===== config.mk =====
export PLATFORM = ihp-sg13g2
export DESIGN_NAME = prog_clk_div
export DESIGN_NICKNAME = d
export VERILOG_FILES = /design/src/rtl/clkdiv_pkg.sv /design/src/rtl/clkdiv_chan.sv /design/src/rtl/prog_clk_div.sv
export SDC_FILE = /design/constraint.sdc
export NUM_CORES = 2
export LEC_CHECK = 0
export BUFFER_PORTS_ARGS = -buffer_cell sg13g2_buf_2
export CORE_MARGIN = 20
export CORE_UTILIZATION = 25
export DETAILED_ROUTE_END_ITERATION = 7
export HOLD_SLACK_MARGIN = 0.02
export PLACE_DENSITY_LB_ADDON = 0.25
export REMOVE_ABC_BUFFERS = 1
export SKIP_LAST_GASP = 1
export SLEW_MARGIN = 40
export SYNTH_ARGS = -nofsm -noshare
export SYNTH_HDL_FRONTEND = slang
export SYNTH_SLANG_ARGS = --single-unit

===== constraint.sdc =====
create_clock -name clk -period 29.9 [get_ports clk]
set_input_delay 5.98 -clock clk [delete_from_list [all_inputs] [get_ports clk]]
set_output_delay 5.98 -clock clk [all_outputs]
set_load 0.05 [all_outputs]

===== src/rtl/clkdiv_pkg.sv =====
// ---------------------------------------------------------------------------
// clkdiv_pkg
//   Shared types and default constants for the prog_clk_div divider.
//   - CLKDIV_CNT_W   : default counter/config width in bits.
//   - CLKDIV_DEF_TC  : reset terminal count (period = DEF_TC+1 cycles).
//   - CLKDIV_DEF_LOW : reset low-phase length.
//   - cfg_t          : one channel configuration {tc, low}.
//   cfg_t fields are CLKDIV_CNT_W wide. Narrower CNT_W values are
//   zero-extended into them, so CNT_W must not exceed CLKDIV_CNT_W.
// ---------------------------------------------------------------------------
package clkdiv_pkg;

  localparam int CLKDIV_CNT_W   = 30;
  localparam int CLKDIV_DEF_TC  = 49999999;
  localparam int CLKDIV_DEF_LOW = 25000000;

  typedef struct packed {
    logic [CLKDIV_CNT_W-1:0] tc;   // terminal count: the channel wraps when cnt == tc
    logic [CLKDIV_CNT_W-1:0] low;  // q stays low while cnt < low
  } cfg_t;

endpackage


===== src/rtl/clkdiv_chan.sv =====
// ---------------------------------------------------------------------------
// clkdiv_chan
//   One divider channel. It holds the free-running counter, the active and
//   shadow configuration, the pending flag and the divided output.
//   Optional macro CLKDIV_TICK_EN adds a registered wrap strobe (tick_o).
//
// Ports
//   clk     in   system clock
//   reset   in   asynchronous active-high reset
//   en_i    in   run enable (0 = IDLE, 1 = RUN)
//   sync_i  in   phase restart (cnt <= 0 on the next edge)
//   wr_i    in   config write accepted for this channel this cycle
//   cfg_i   in   new {tc, low} to place in the shadow register
//   pend_o  out  shadow holds a config that has not been applied yet
//   q_o     out  divided output, (cnt >= low) while running
//   tick_o  out  one-cycle pulse after a wrap or sync in RUN (CLKDIV_TICK_EN)
// ---------------------------------------------------------------------------
module clkdiv_chan
  import clkdiv_pkg::*;
#(
  parameter int CNT_W   = CLKDIV_CNT_W,
  parameter int DEF_TC  = CLKDIV_DEF_TC,
  parameter int DEF_LOW = CLKDIV_DEF_LOW
) (
  input  logic clk,
  input  logic reset,
  input  logic en_i,
  input  logic sync_i,
  input  logic wr_i,
  input  cfg_t cfg_i,
  output logic pend_o,
  output logic q_o
`ifdef CLKDIV_TICK_EN
  ,
  output logic tick_o
`endif
);

  logic [CNT_W-1:0]        cnt_q, cnt_d;
  cfg_t                    act_q, act_d;
  cfg_t                    shd_q, shd_d;
  logic                    pend_q, pend_d;
  logic [CLKDIV_CNT_W-1:0] cnt_ext;
  logic                    restart;

  assign cnt_ext = CLKDIV_CNT_W'(cnt_q);

  // A sync and a wrap in the same cycle have the same effect (cnt <= 0,
  // pending applied), so one restart term covers both.
  assign restart = en_i && (sync_i || (cnt_ext == act_q.tc));

  always_comb begin
    cnt_d  = cnt_q;
    act_d  = act_q;
    shd_d  = shd_q;
    pend_d = pend_q;

    if (!en_i || restart) begin
      cnt_d = '0;
    end else begin
      cnt_d = cnt_q + CNT_W'(1);
    end

    // An IDLE channel applies its pending config straight away. A running
    // channel applies it only at a restart.
    if (pend_q && (!en_i || restart)) begin
      act_d  = shd_q;
      pend_d = 1'b0;
    end

    // A write is only accepted while pend_q is clear, so it never coincides
    // with an apply. A write that lands on a wrap therefore waits for the
    // following wrap.
    if (wr_i) begin
      shd_d  = cfg_i;
      pend_d = 1'b1;
    end
  end

  always_ff @(posedge clk or posedge reset) begin
    if (reset) begin
      cnt_q  <= '0;
      act_q  <= '{tc: CLKDIV_CNT_W'(DEF_TC), low: CLKDIV_CNT_W'(DEF_LOW)};
      shd_q  <= '0;
      pend_q <= 1'b0;
    end else begin
      cnt_q  <= cnt_d;
      act_q  <= act_d;
      shd_q  <= shd_d;
      pend_q <= pend_d;
    end
  end

  assign pend_o = pend_q;
  // Compare of registered values, so there is no added latency. The enable
  // gate forces q low as soon as the channel drops to IDLE.
  assign q_o    = en_i && (cnt_ext >= act_q.low);

`ifdef CLKDIV_TICK_EN
  logic tick_q;

  always_ff @(posedge clk or posedge reset) begin
    if (reset) begin
      tick_q <= 1'b0;
    end else begin
      tick_q <= restart;
    end
  end

  assign tick_o = tick_q;
`endif

endmodule


===== src/rtl/prog_clk_div.sv =====
// ---------------------------------------------------------------------------
// prog_clk_div
//   Multi-channel programmable clock/pulse divider. Each channel produces a
//   square/PWM output whose period (tc+1) and low phase (low) are loaded at
//   runtime through a valid/ready write port. New settings take effect
//   glitch-free at the channel's next wrap, or at the next sync.
//   Optional macro CLKDIV_TICK_EN adds the per-channel tick output.
//
// Ports
//   clk        in   system clock
//   reset      in   asynchronous active-high reset
//   ch_en      in   [NCH] per-channel run enable
//   sync       in   synchronous phase restart of all running channels
//   cfg_valid  in   config write request
//   cfg_ready  out  config write can be accepted
//   cfg_ch     in   [CH_W] target channel; writes to cfg_ch >= NCH are dropped
//   cfg_tc     in   [CNT_W] new terminal count
//   cfg_low    in   [CNT_W] new low-phase length
//   q          out  [NCH] divided outputs
//   tick       out  [NCH] wrap strobes (CLKDIV_TICK_EN only)
// ---------------------------------------------------------------------------
module prog_clk_div
  import clkdiv_pkg::*;
#(
  parameter int NCH     = 8,
  parameter int CNT_W   = CLKDIV_CNT_W,
  parameter int DEF_TC  = CLKDIV_DEF_TC,
  parameter int DEF_LOW = CLKDIV_DEF_LOW,
  localparam int CH_W   = (NCH > 1) ? $clog2(NCH) : 1
) (
  input  logic             clk,
  input  logic             reset,
  input  logic [NCH-1:0]   ch_en,
  input  logic             sync,
  input  logic             cfg_valid,
  output logic             cfg_ready,
  input  logic [CH_W-1:0]  cfg_ch,
  input  logic [CNT_W-1:0] cfg_tc,
  input  logic [CNT_W-1:0] cfg_low,
  output logic [NCH-1:0]   q
`ifdef CLKDIV_TICK_EN
  ,
  output logic [NCH-1:0]   tick
`endif
);

  logic [NCH-1:0] pend;
  logic [NCH-1:0] wr;
  cfg_t           cfg_w;

  assign cfg_w.tc  = CLKDIV_CNT_W'(cfg_tc);
  assign cfg_w.low = CLKDIV_CNT_W'(cfg_low);

  // Ready reflects only the addressed channel's pending flag. A cfg_ch that
  // matches no channel keeps ready high, so those writes are accepted and
  // dropped.
  always_comb begin
    cfg_ready = 1'b1;
    for (int i = 0; i < NCH; i++) begin
      if (cfg_ch == CH_W'(i)) begin
        cfg_ready = !pend[i];
      end
    end
  end

  for (genvar gi = 0; gi < NCH; gi++) begin : g_chan
    assign wr[gi] = cfg_valid && cfg_ready && (cfg_ch == CH_W'(gi));

    clkdiv_chan #(
      .CNT_W   (CNT_W),
      .DEF_TC  (DEF_TC),
      .DEF_LOW (DEF_LOW)
    ) u_chan (
      .clk    (clk),
      .reset  (reset),
      .en_i   (ch_en[gi]),
      .sync_i (sync),
      .wr_i   (wr[gi]),
      .cfg_i  (cfg_w),
      .pend_o (pend[gi]),
      .q_o    (q[gi])
`ifdef CLKDIV_TICK_EN
      ,
      .tick_o (tick[gi])
`endif
    );
  end

endmodule


==> metrics.md <==
| Metric | Value |
|---|---|
| Status | finished, violations left |
| Failing checks | fanout limit |
| Vias per inst | 6.66 |
| Measured slew at the worst slew-check pin | 654 ps |
| Post-route insts no fill | 5110 |
| First-pass GRT wire length | 320000 um |
| Post-Synthesis Cells | 4937 |
| Crit path max fanout | 3 |
| WP data arrival | 6900 ps |
| I/O pin count | 84 |
| Seq/Total Area, Yosys | 58.2% |
| Fin crit share | 43.1% |
| # Taps | 0 |
| #FFs+latches synth | 1208 |
| Die Ht | 678 um |
| Hold crit path type | flip-flop to flip-flop |
| WHS | 270 ps |
| Vias | 34100 |
| WL/cell | 44.5 um |
| DRC | 0 |
| Post-synth cell types | 37 |
| Slowest-stage cell, CP | nor4_1 |
| H-Tree Depth | 5 |
| Mean area per synthesized cell | 20.6 um2 |
| # setup viols final | 0 |
| Total track usage | 6.27% |
| Reg clk slew, reported paths | 30 ps |
| Fillers | 26100 |
| Pins over their fanout limit | 3 |
| Worst path cell trace | buf_2, inv_1, nor3_1, nand4_1, nor4_1, a21o_1, buf_2 |
| Fmax | 0.0776 GHz |
| TNS Setup | 0 ps |
| Slew Limit Headroom | 73.9% |
| Yosys synthesis warning count | 1 |
| Layout Skew | 16.8 ps |
| Critical path's most frequent cell | buf_2 |
| Setup crit end kind | output port |
| Setup Crit Path Kind | input pin to output port |
| Largest net degree at the start of global routing | 17 |
| Worst hold path startpoint | g_chan[6].u_chan.shd_q[22]$_DFFE_PP0P_ |
| Hold buffers post-CTS | 0 |
| Clock Sinks | 1208 |
| Leakage Power | 19000 nW |
| Metal3 WL | 115000 um |
| Reg2reg path depth | 15 |
| Root Buffer | buf_16 |
| RSZ-0062 raised after global routing | false |
| Die ar. | 459000 um2 |
| DP Wirelength | 161000 um |
| Worst EP required | 23920 ps |
| Area delta synth->final | 8.38% |
| Placed cell area | 101000 um2 |
| Post-synth top area share | 58.2% |
| WL final | 227000 um |
| Crit path from | ch_en[6] |
| Area of the mapped netlist | 102000 um2 |
| DR iter-0 viols | 1389 |
| Worst Hold Path Cells | 1 |
| Main flop type after synthesis | dfrbpq_1 |
| Antenna-violating nets left | 0 |
| Peak VDD IR | 1870 uV |
| Largest stage delay on the critical path | 200 ps |
| Placer congestion estimate | 0.473 |
| Min cycle time layout | 12880 ps |
| Non-Filler Cell Area, Final | 110000 um2 |
| Overflow after GRT | 0 |
| TritonCTS clock tree | built |
| Largest area contributor in the netlist | dfrbpq_1 |
| Area contributors post-synth | dfrbpq_1 (58%), mux2_1 (13%), xnor2_1 (4.1%) |
| Power density cells | 44.8 nW/um2 |
| Initial Util | 25.3% |
| Detailed-router iteration count before antenna repair | 5 |
| # port buffers | 83 |
| Startpoint types | input pin |
| Postcts setup bufs | 0 |
| Total Power Consumption | 4.94 mW |
| Wl on Metal2 | 110000 um |
| Die Width | 678 um |
| Fin. Hold Viols | 0 |
| Max cap viols | 0 |
| DR WL Metal4 | 2120 um |
| Placed instance count | 4891 |
| # rows | 167 |
| Clk Latency, worst-skew pair | 440 ps |
| Vias in the first global route | 36500 |
| Antenna violations before repair | 9 |
| Reg2Reg Launch Point | g_chan[3].u_chan.cnt_ext[0]$_DFF_PP0_ |
| Max clock buf depth | 4 |
| Slew Viols, Final | 0 |
| CTS Buf Count | 200 |
| # nets final | 5168 |
| Core area | 402000 um2 |
| Post-CTS resize count | 0 |
| Layout cell share with drive strength beyond 1 | 6.18% |
## critical path, delay by kind of cell
family	cells	cell delay, ps
and+or+nand+nor	3	500
buffers and inverters	3	270
AOI/OAI and AO/OA	1	160
## cells in the mapped netlist (all sizes together) (28+ instances only)
| cell type | number |
|---|---|
| a21o | 28 |
| a21oi | 70 |
| a221oi | 33 |
| a22oi | 38 |
| and2 | 51 |
| buf | 552 |
| dfrbpq | 1208 |
| inv | 109 |
| mux2 | 721 |
| nand2 | 386 |
| nand2b | 82 |
| nand3 | 77 |
| nand4 | 100 |
| nor2 | 345 |
| nor2b | 80 |
| nor3 | 58 |
| nor4 | 51 |
| o21ai | 334 |
| xnor2 | 290 |
| xor2 | 238 |
## through the flow
stage / util [%] / worst slack (ps)
detailed placement: 25.0 / 17000
global placement: 25.0 / 17000
finish: 27.4 / 17020
floorplan: - / 3500
global route: 27.4 / 16920
CTS: 27.4 / 17000
## per-layer routing
layer,GRT usage [%],part of all wire (%),vias up
Metal3,11.6,51,274
Metal4,0,0.93,0
Metal2,13.6,48,16000
Metal1,-,-,17800
Metal5,0,0,-
## placed cells by master, fill, tap and decap left out, types with 100 or more instances in the layout
cell      synthesis  final
dfrbpq_1       1208   1208
mux2_1          721    721
buf_1           355    423
nand2_1         384    384
nor2_1          340    340
o21ai_1         334    334
xnor2_1         290    290
xor2_1          238    238
buf_16            1    209
inv_1           109    109
nand4_1         100    100
## logic make-up after synthesis
group	share of synthesized area, %
compound gates	4.83
xor+xnor	7.54
buf+inv	5.35
flops	58.2
mux	12.9
simple gates	11.1
## sequential cells by signal, summed over array words and instances, names as in the netlist
register,count
g_chan.u_chan.shd_q,480
g_chan.u_chan.act_q,480
g_chan.u_chan.cnt_ext,240
g_chan.u_chan.pend_o,8
## area by class of cell
class                           count  area, um2  area share (%)
Antenna cell                       10       54.4          0.0494
Sequential cell                  1208      59200            53.7
Inverter                          109        593           0.539
Clock buffer                      209       9480            8.61
Timing Repair Buffer              506       3820            3.47
Multi-Input combinational cell   3068      37000            33.6
## final timing paths
kind / end / slack (ps)
worst max-delay path: q[6] / 17020
max in group asynchronous: g_chan[1].u_chan.act_q[29]$_DFFE_PP0P_ / 21830
worst min register to register: g_chan[6].u_chan.act_q[22]$_DFFE_PP1P_ / 270
worst min-delay path: g_chan[6].u_chan.act_q[22]$_DFFE_PP1P_ / 270
min in group asynchronous: g_chan[7].u_chan.act_q[38]$_DFFE_PP0P_ / 6080
worst max register to register: g_chan[3].u_chan.act_q[1]$_DFFE_PP0P_ / 26580
## where the power goes
group	switching (mW)	total [mW]	internal, mW
clock	0.519	1.55	1.02
combinational	0.204	0.467	0.262
sequential	0.195	2.92	2.72
total	0.917	4.94	4.00
No activity file was read; power rests on OpenSTA's default activity.
